File: config.mk
export PLATFORM = asap7
export DESIGN_NAME = dmem_arbiter
export DESIGN_NICKNAME = d
export VERILOG_FILES = /design/src/rtl/dmem_arbiter.sv
export SDC_FILE = /design/constraint.sdc
export NUM_CORES = 1
export LEC_CHECK = 0
export ABC_AREA = 1
export BUFFER_PORTS_ARGS = -buffer_cell BUFx2_ASAP7_75t_R
export CAP_MARGIN = 20
export CORE_ASPECT_RATIO = 0.7
export CORE_MARGIN = 1
export CORE_UTILIZATION = 30
export CORNER = WC
export CTS_BUF_LIST = BUFx16f_ASAP7_75t_R
export CTS_CLUSTER_DIAMETER = 10
export DETAILED_ROUTE_END_ITERATION = 8
export MAX_ROUTING_LAYER = M5
export PLACE_DENSITY_LB_ADDON = 0.3
export SYNTH_ARGS = -nofsm -noshare
export SYNTH_HDL_FRONTEND = slang
export SYNTH_SLANG_ARGS = --single-unit
File: constraint.sdc
# times in ps, capacitances in fF
create_clock -name clk -period 650 [get_ports clk]
set_input_delay 32.5 -clock clk [delete_from_list [all_inputs] [get_ports clk]]
set_output_delay 32.5 -clock clk [all_outputs]
set_load 2 [all_outputs]
File: src/rtl/dmem_arbiter.sv
// dmem_arbiter: round-robin two-port arbiter that sequences single-word accesses to DataMemory.
// Ports:
//   clk, rst_n                           clock, asynchronous active-low reset
//   pN_req/pN_rw/pN_addr/pN_wdata (N=0,1) request held until pN_ack; rw=1 write
//   pN_ack/pN_err/pN_rdata               one-cycle completion pulse, error flag, read data
//   mem_valid/mem_rw/mem_addr/mem_wr_data DataMemory request
//   mem_rd_data/mem_ready                DataMemory response
module dmem_arbiter #(
    parameter int unsigned ADDR_LIMIT = 4112,
    parameter int unsigned TIMEOUT    = 15
) (
    input  logic        clk,
    input  logic        rst_n,
    input  logic        p0_req,
    input  logic        p0_rw,
    input  logic [31:0] p0_addr,
    input  logic [31:0] p0_wdata,
    output logic        p0_ack,
    output logic        p0_err,
    output logic [31:0] p0_rdata,
    input  logic        p1_req,
    input  logic        p1_rw,
    input  logic [31:0] p1_addr,
    input  logic [31:0] p1_wdata,
    output logic        p1_ack,
    output logic        p1_err,
    output logic [31:0] p1_rdata,
    output logic        mem_valid,
    output logic        mem_rw,
    output logic [31:0] mem_addr,
    output logic [31:0] mem_wr_data,
    input  logic [31:0] mem_rd_data,
    input  logic        mem_ready
);
    typedef enum logic [1:0] {IDLE, ISSUE, WAIT, RESP} state_t;
    state_t      state_q;
    logic        last_q;
    logic        win_q;
    logic        bad_q;
    logic [7:0]  timer_q;
    logic        win_d;
    logic        sel_rw_d;
    logic [31:0] sel_addr_d;
    logic [31:0] sel_wdata_d;
    logic        rsp_d;
    logic        rsp_err_d;
    logic [31:0] rsp_data_d;

    always_comb begin
        // Contention goes to the port that did not win last time.
        win_d       = (p0_req && p1_req) ? ~last_q : p1_req;
        sel_rw_d    = win_d ? p1_rw : p0_rw;
        sel_addr_d  = win_d ? p1_addr : p0_addr;
        sel_wdata_d = win_d ? p1_wdata : p0_wdata;
        // A rejected address spends its ISSUE slot idle, so its error lands one cycle before a real access would.
        rsp_d       = (state_q == ISSUE && bad_q) ||
                      (state_q == WAIT && (mem_ready || timer_q == 8'(TIMEOUT - 1)));
        rsp_err_d   = state_q == ISSUE || !mem_ready;
        rsp_data_d  = (state_q == WAIT && mem_ready && !mem_rw) ? mem_rd_data : '0;
    end

    always_ff @(posedge clk or negedge rst_n) begin
        if (!rst_n) begin
            state_q     <= IDLE;
            last_q      <= 1'b1;
            win_q       <= 1'b0;
            bad_q       <= 1'b0;
            timer_q     <= '0;
            p0_ack      <= 1'b0;
            p0_err      <= 1'b0;
            p0_rdata    <= '0;
            p1_ack      <= 1'b0;
            p1_err      <= 1'b0;
            p1_rdata    <= '0;
            mem_valid   <= 1'b0;
            mem_rw      <= 1'b0;
            mem_addr    <= '0;
            mem_wr_data <= '0;
        end else begin
            p0_ack    <= rsp_d && !win_q;
            p1_ack    <= rsp_d && win_q;
            p0_err    <= rsp_d && !win_q && rsp_err_d;
            p1_err    <= rsp_d && win_q && rsp_err_d;
            p0_rdata  <= win_q ? '0 : rsp_data_d;
            p1_rdata  <= win_q ? rsp_data_d : '0;
            mem_valid <= 1'b0;
            case (state_q)
                IDLE: if (p0_req || p1_req) begin
                    win_q       <= win_d;
                    last_q      <= win_d;
                    mem_rw      <= sel_rw_d;
                    mem_addr    <= sel_addr_d;
                    mem_wr_data <= sel_wdata_d;
                    bad_q       <= sel_addr_d >= ADDR_LIMIT;
                    mem_valid   <= sel_addr_d < ADDR_LIMIT;
                    state_q     <= ISSUE;
                end
                ISSUE: begin
                    timer_q <= '0;
                    state_q <= bad_q ? RESP : WAIT;
                end
                WAIT: begin
                    timer_q <= timer_q + 8'd1;
                    if (rsp_d) state_q <= RESP;
                end
                default: state_q <= IDLE;
            endcase
        end
    end
endmodule
==> reports/results.tsv, run 1 <==
metric	value	unit
core area	331	µm²
Clock Latency Late Sink	86	ps
hold_sp	mem_rd_data[1]	
vias in the first global route	7836	
H-Tree Depth	4	
final hold violation count	0	
final worst-path cycle share	75.5	%
WHS Endpoint	p0_rdata[1]	
filler cell count	1716	
Yosys reg bits	147	
sequential share of the synthesized area	54.9	%
clk buf depth	2	
clk_skew	8.89	ps
Setup crit start kind	register	
Fin Hold WS	2.58	ps
port bufs	300	
critical path's slowest cell	DFFASRHQNx1	
pwr dens	6260	mW/mm²
Sink Count	147	
post-route core utilization	43.9	%
Unique masters post-synth	22	
Final GP Congestion	0.595	
wire per inst	1.87	µm
Mean Syn Cell Area	0.137	µm²
site row count	56	
All-Layer GR Usage	10.0	%
R2R Path End	mem_valid	
Tmin final	490	ps
die width	24.0	µm
die height	17.4	µm
status	finished, final reports clean	
Top Ports	301	
root buffer cell	BUFx16f	
kind of critical path	reg -> reg	
Hold/Removal Path Class	in -> reg	
First DRT Iteration DRCs	178	
final instance area	146	µm²
ant diodes	0	
total CTS buffers	17	
static leakage	1480	nW
Critical Path RT	699	ps
fmax	2040	MHz
largest net degree at the start of global routing	75	
Initial Utilization	30.6	%
unrepaired setup endpoints after global routing	false	
Critical Path AT	540	ps
clock-pin transition on the worst setup and hold timing paths	18	ps
WL final	2.62	mm
Max Cap Viol	0	
post-synthesis cell area	101	µm²
slew margin rel.	13.0	%
crit-path cells	OAI21x1, BUFx5, NOR2x1, NOR2x1, NAND2x1, NOR2x1, NAND3x1, NOR2x1, AND2x2	
worst-margin pin slew	278	ps
Area Growth Syn to Fin	43.5	%
slowest stage delay, CP	98	ps
share of cells above drive strength 1	39.8	%
# resized after CTS	0	
Post-DP HPWL	1.93	mm
Vias	8302	
DRT antenna net count	0	
nets@finish	1442	
Post-Place Cell Area	131	µm²
hold depth	3	
gr ovfl total	0	
Crit Reg-Reg Startpoint	last_q	
CTS tree	done	
Crit. End Element	register	
maximum vdd drop	3.21	mV
R2R depth	9	
setup violators final	0	
total negative slack	0	ps
Final Max Slew Viols	0	
die area	417	µm²
synthesized instance count	742	
TritonRoute pass-1 iters	2	
first-pass GRT wire length	4.06	mm
cell repeated most along the worst path	NOR2x1	
CP max FO	66	
FF-to-FF setup slack	160	ps
Ys Warns	1	
DR vias/cell	5.93	
drc violations	0	
==> cells in the final DEF (no fill, tap or decap), types with 2 or more instances in the layout <==
cell and instances:
AND2x2 23, AND3x1 70, AND4x1 2, AO21x1 114, AOI21x1 25, BUFx16f 17, BUFx2 403, BUFx5 4
CKINVDCx5p33 3, DFFASRHQNx1 147, INVx1 174, INVx2 5, INVx3 2, INVx5 2, INVx6 5, NAND2x1 20
NOR2x1 67, OA21x2 42, OAI21x1 8, TIEHIx1 147
==> how the worst max path moves through the flow <==
stage	from	slack, ps	depth (start not counted)	endpoint
floorplan	state_q[0]	238	9	timer_q[7]
global placement	state_q[1]	170	6	mem_addr[13]
detailed placement	state_q[1]	166	6	mem_addr[13]
CTS	state_q[1]	162	6	mem_addr[20]
global route	last_q	136	9	mem_valid
finish	last_q	160	9	mem_valid
==> timing repair <==
item,CTS,global route
setup buffers,0,0
hold buffers,87,13
endpoints found under the hold margin,163,15
==> cells by family after synthesis <==
kind of cell           count (synthesis)  synth area share, %
AO/OA/AOI/OAI                        190                 18.0
flip-flops                           147                 54.9
other                                  1               0.0431
buffers and inverters                219                 10.9
AND/OR/NAND/NOR                      185                 16.1
==> sequential cells by signal (all words and copies together) (netlist names) <==
name and cells:
p0_err 1, mem_valid 1, mem_addr 32, p1_rdata 32, p0_ack 1, mem_wr_data 32, p0_rdata 32, state_q 2
timer_q 8, p1_err 1, last_q 1, mem_rw 1, win_q 1, p1_ack 1, bad_q 1
==> Yosys cell counts <==
| cell type | n | area [µm²] |
|---|---|---|
| INVx1 | 175 | 7.65 |
| OA21x2 | 42 | 4.29 |
| BUFx3 | 4 | 0.350 |
| NAND3x1 | 1 | 0.160 |
| AND2x4 | 1 | 0.146 |
| DFFASRHQNx1 | 147 | 55.7 |
| NAND2x1 | 20 | 1.75 |
| BUFx2 | 34 | 2.48 |
| OA22x2 | 1 | 0.146 |
| OR2x2 | 1 | 0.0875 |
| INVx2 | 2 | 0.117 |
| OAI21x1 | 8 | 0.933 |
| AOI21x1 | 25 | 2.92 |
| AND3x1 | 70 | 6.12 |
| NOR2x1 | 67 | 5.86 |
| AO21x1 | 114 | 9.97 |
| INVx3 | 1 | 0.0729 |
| AND4x1 | 2 | 0.204 |
| BUFx6f | 1 | 0.146 |
| AND2x2 | 23 | 2.01 |
| BUFx4f | 2 | 0.233 |
| TIEHIx1 | 1 | 0.0437 |
==> power by group <==
group          internal (mW)  leakage (nW)  switching [mW]
clock                  0.152           146           0.104
combinational          0.173          1020           0.204
sequential             0.255           315          0.0208
total                  0.580          1480           0.329
==> critical path: cells and delay by family, from the launching register on <==
family,cells,cell delay (ps)
and+or+nand+nor,7,201
DFF,1,98
buffers and inverters,1,80
AOI/OAI and AO/OA,1,35
==> final cells by class <==
type,count,area (µm²),area share (%)
clock inverters,15,2.16,1.48
well taps,112,3.27,2.24
inverters,178,7.87,5.41
clock buffers,17,5.45,3.75
flip-flops and latches,147,55.7,38.3
tie cells,147,6.43,4.42
multi-input cells,375,34.6,23.8
repair buffers,409,30.1,20.7
==> per-stage QoR <==
stage	worst slack, ps	power [mW]	instances
CTS	162	0.917	1387
detailed placement	166	0.652	1268
floorplan	238	0.545	888
finish	160	0.911	1400
global placement	170	0.651	1268
global route	136	0.946	1400
==> metal layers <==
metal,routed length (µm),global-route usage (%),vias up
M3,1090,13.1,553
M4,333,4.40,172
M7,0,-,-
M5,155,3.08,0
M6,0,-,0
M2,1040,17.7,4375
M1,-,-,3202
(Power assumes the default switching activity.)
==> run 2, diff against run 1 <==
==> constraint.sdc (replaced) <==
# times in ps, capacitances in fF
create_clock -name clk -period 450 [get_ports clk]
set_input_delay 22.5 -clock clk [delete_from_list [all_inputs] [get_ports clk]]
set_output_delay 22.5 -clock clk [all_outputs]
set_load 2 [all_outputs]
==> reports/results.tsv, run 2 (synthesis results as in run 1) <==
metric	value	unit
status	finished, final reports clean	
slew margin rel.	34.6	%
final hold violation count	0	
fmax	2320	MHz
root buffer cell	BUFx16f	
first-pass GRT wire length	4.06	mm
First DRT Iteration DRCs	146	
Critical Path RT	521	ps
die height	17.4	µm
Critical Path AT	502	ps
port bufs	300	
die width	24.0	µm
Storage cell area	55.7	µm²
unrepaired setup endpoints after global routing	false	
Sink Count	147	
share of cells above drive strength 1	40.3	%
total negative slack	0	ps
wire per inst	1.85	µm
Crit. End Element	register	
Final Power	1.30	mW
Tmin final	432	ps
critical path's slowest cell	DFFASRHQNx1	
clk buf depth	2	
CP startpoint	state_q[1]	
final worst-path cycle share	95.9	%
Area Growth Syn to Fin	44.3	%
kind of critical path	reg -> reg	
Top Ports	301	
Final GP Congestion	0.595	
static leakage	1500	nW
ant diodes	0	
CP max FO	54	
WL final	2.62	mm
commonest cells after routing, fill and taps aside	BUFx2 (414), INVx1 (177), DFFASRHQNx1 (147), TIEHIx1 (147), AO21x1 (114)	
DRT antenna net count	0	
gr ovfl total	0	
filler cell count	1743	
CTS tree	done	
nets@finish	1459	
drc violations	0	
clock-pin transition on the worst setup and hold timing paths	17	ps
commonest non-fill, non-tap cell in the layout	BUFx2	
crit-path cells	AND2x2, AND2x4, INVx4, BUFx6f, NOR2x1, AO21x1	
Final Max Slew Viols	0	
DR vias/cell	5.80	
slowest stage delay, CP	116	ps
vias in the first global route	8004	
Max Cap Viol	0	
multi-input logic area	34.6	µm²
pwr dens	8870	mW/mm²
setup repair bufs after CTS	0	
site row count	56	
total CTS buffers	17	
post-route core utilization	44.2	%
Hold/Removal Path Class	in -> async	
worst-margin pin slew	209	ps
Initial Utilization	30.6	%
Setup crit start kind	register	
die area	417	µm²
core area	331	µm²
H-Tree Depth	4	
CP Buf/Inv Count	2	
largest net degree at the start of global routing	65	
CP top delay family	simple AND/OR/NAND/NOR gates	
clk_skew	7.88	ps
maximum vdd drop	4.96	mV
setup violators final	0	
TritonRoute pass-1 iters	4	
All-Layer GR Usage	10.1	%
Vias	8207	
Fin Hold WS	0.0518	ps
Crit Reg-Reg Startpoint	state_q[1]	
Clock Latency Late Sink	85	ps
Post-DP HPWL	1.94	mm
[run 2: cell count changes in the layout (fill, tap and decap cells not counted)]
cell / delta
INVx2: -1
BUFx3: +3
BUFx2: +11
CKINVDCx5p33: -2
INVx8: -1
INVx6: -4
INVx4: +4
BUFx6f: +7
INVx1: +3
BUFx5: -4
[run 2: tightest hold or removal path: stages]
cell	delay, ps
BUFx2	19
BUFx2	24
BUFx6f	49
[run 2: final cells by class]
type	count	share of cell area (%)
repair buffers	426	21.7
multi-input cells	375	23.6
clock inverters	14	0.906
tie cells	147	4.39
flip-flops and latches	147	38.1
clock buffers	17	3.73
inverters	178	5.38
well taps	112	2.23
[run 2: per-stage QoR]
stage / setup slack [ps] / cell area (µm²) / std cells
2_1_floorplan: 37.7 / 108 / 888
3_3_place_gp: 33.2 / 132 / 1275
3_5_place_dp: 31.7 / 132 / 1275
4_1_cts: 23.8 / 146 / 1414
5_1_grt: 3.54 / 146 / 1416
6_report: 18.3 / 146 / 1416
[run 2: timing repair]
| item | CTS | global route |
|---|---|---|
| hold buffers | 108 | 2 |
| resized for setup | 0 | 0 |
| endpoints found under the hold margin | 177 | 2 |
[run 2: path summary, 6_finish.rpt]
check / end / slack (ps) / cells past startpoint
max: mem_addr[13] / 18 / 6
min: mem_addr[10] / 0.05 / 3
max reg2reg: mem_addr[13] / 18 / 6
min reg2reg: mem_addr[19] / 102 / 2
max in group asynchronous: p0_rdata[1] / 296 / 4
min in group clk: mem_addr[14] / 2 / 4
[run 2: power breakdown]
group	switching (mW)	total, mW	internal (mW)	leakage (nW)
Combinational	0.297	0.550	0.252	1050
Clock	0.138	0.351	0.213	137
Sequential	0.0292	0.398	0.368	315
[run 2: per-layer routing]
layer / GRT usage (%) / vias up / wire length, µm
M1: - / 3235 / -
M2: 18.0 / 4240 / 1040
M3: 13.2 / 559 / 1080
M4: 4.00 / 173 / 318
M5: 3.19 / 0 / 179
M6: - / 0 / 0
M7: - / - / 0
==> run 3, diff against run 2 <==
--- a/config.mk
+++ b/config.mk
@@ -14,9 +14,10 @@
 export CORNER = WC
 export CTS_BUF_LIST = BUFx16f_ASAP7_75t_R
 export CTS_CLUSTER_DIAMETER = 10
+export CTS_CLUSTER_SIZE = 14
 export DETAILED_ROUTE_END_ITERATION = 8
 export MAX_ROUTING_LAYER = M5
-export PLACE_DENSITY_LB_ADDON = 0.3
+export PLACE_DENSITY = 0.54
 export SYNTH_ARGS = -nofsm -noshare
 export SYNTH_HDL_FRONTEND = slang
 export SYNTH_SLANG_ARGS = --single-unit
==> reports/results.tsv, run 3 (synthesis results as in run 1) <==
metric	value	unit
status	finished, final reports clean	
total CTS buffers	17	
multi-input logic area	34.6	µm²
Final Power	1.33	mW
Setup crit start kind	register	
largest net degree at the start of global routing	43	
Reg power frac	30.0	%
static leakage	1530	nW
gr ovfl total	0	
slew margin rel.	34.7	%
WL final	2.71	mm
filler cell count	1783	
Int Pwr	844	µW
port bufs	300	
hold_sp	p1_addr[12]	
All-Layer GR Usage	10.3	%
fmax	2350	MHz
R2R depth	8	
Initial Utilization	30.6	%
root buffer cell	BUFx16f	
Tmin final	426	ps
Critical Path AT	477	ps
final hold violation count	0	
share of cells above drive strength 1	41.2	%
DR vias/cell	5.79	
Crit Reg-Reg Startpoint	last_q	
die height	17.4	µm
Crit. End Element	register	
Max Cap Viol	0	
CP max FO	27	
Critical Path RT	501	ps
WHS Endpoint	bad_q	
die area	417	µm²
maximum vdd drop	3.73	mV
total negative slack	0	ps
pwr dens	8930	mW/mm²
FF-to-FF setup slack	24	ps
commonest non-fill, non-tap cell in the layout	BUFx2	
Top Ports	301	
TritonRoute pass-1 iters	3	
Vias	8269	
combinational group share of total power	42.0	%
setup repair bufs after CTS	0	
Hold/Removal Path Class	in -> reg	
Sw Ratio	36.3	%
Final Max Slew Viols	0	
ant diodes	0	
drc violations	0	
nets@finish	1472	
Final GP Congestion	0.592	
clk_skew	7.38	ps
final worst-path cycle share	94.7	%
clock-pin transition on the worst setup and hold timing paths	17	ps
core area	331	µm²
R2R Path End	bad_q	
worst-margin pin slew	209	ps
vias in the first global route	8014	
H-Tree Depth	4	
Post-DP HPWL	2.06	mm
kind of critical path	reg -> reg	
commonest cells after routing, fill and taps aside	BUFx2 (423), INVx1 (174), DFFASRHQNx1 (147), TIEHIx1 (147), AO21x1 (114)	
setup violators final	0	
sw power	481	µW
Sink Count	147	
Area Growth Syn to Fin	46.4	%
clk buf depth	2	
Storage cell area	55.7	µm²
site row count	56	
unrepaired setup endpoints after global routing	false	
hold depth	5	
Clock Latency Late Sink	83	ps
first-pass GRT wire length	4.18	mm
wire per inst	1.89	µm
First DRT Iteration DRCs	195	
DRT antenna net count	0	
clock power share	28.0	%
die width	24.0	µm
CTS tree	done	
## run 3: cell count changes in the layout (fill, tap and decap cells not counted), sizes merged
| cell | change |
|---|---|
| CKINVDC | +3 |
| BUF | +13 |
| INV | -3 |
## run 3: worst max path at each step
stage                from          to  slack [ps]
2_1_floorplan  state_q[0]  timer_q[7]          38
3_3_place_gp       last_q       bad_q          25
3_5_place_dp       last_q       bad_q          17
4_1_cts            last_q       bad_q          17
5_1_grt            last_q   mem_valid          10
6_report           last_q       bad_q          24
## run 3: timing repair
item / CTS / global route
setup endpoints to repair: 0 / 1
hold endpoints to repair: 180 / 0
hold buffers: 117 / 0
## run 3: layer usage
layer / routed length (µm) / global-route usage [%] / vias up
M4: 286 / 3.85 / 167
M2: 1140 / 19.1 / 4316
M1: - / - / 3261
M3: 1130 / 13.7 / 525
M7: 0 / - / -
M6: 0 / - / 0
M5: 151 / 2.75 / 0
## run 3: final cells by class
cell class	count	area share, %
clock inverters	14	1.56
clock buffers	17	3.67
multi-input cells	375	23.3
well taps	112	2.20
flip-flops and latches	147	37.5
tie cells	147	4.33
inverters	178	5.31
repair buffers	439	22.1
## run 3: power groups by stage
stage	sequential (mW)	clock (mW)	combinational (mW)
after floorplan	0.399	0	0.388
after global placement	0.402	0	0.548
after detailed placement	0.402	0	0.549
after CTS	0.398	0.375	0.564
after global routing	0.402	0.386	0.590
final	0.398	0.371	0.557
## run 3: through the flow
stage | worst slack (ps) | hold slack [ps] | cell area (µm²) | utilization, % | instances
after floorplan | 37.7 | -20.3 | 108 | - | 888
after global placement | 25.5 | 53.5 | 132 | 39.8 | 1281
after detailed placement | 17.3 | 54.1 | 132 | 39.8 | 1281
after CTS | 17.4 | 0.823 | 148 | 44.8 | 1429
after global routing | 10.1 | 5.28 | 148 | 44.8 | 1429
final | 23.7 | 5.89 | 148 | 44.8 | 1429
## run 3: worst max-delay path, stage by stage, from the launching register on
cell and delay [ps]:
DFFASRHQNx1 96, OAI21x1 45, BUFx6f 57, BUFx3 60, AND2x2 40, AOI21x1 14, INVx1 26, OAI21x1 25
AOI21x1 19
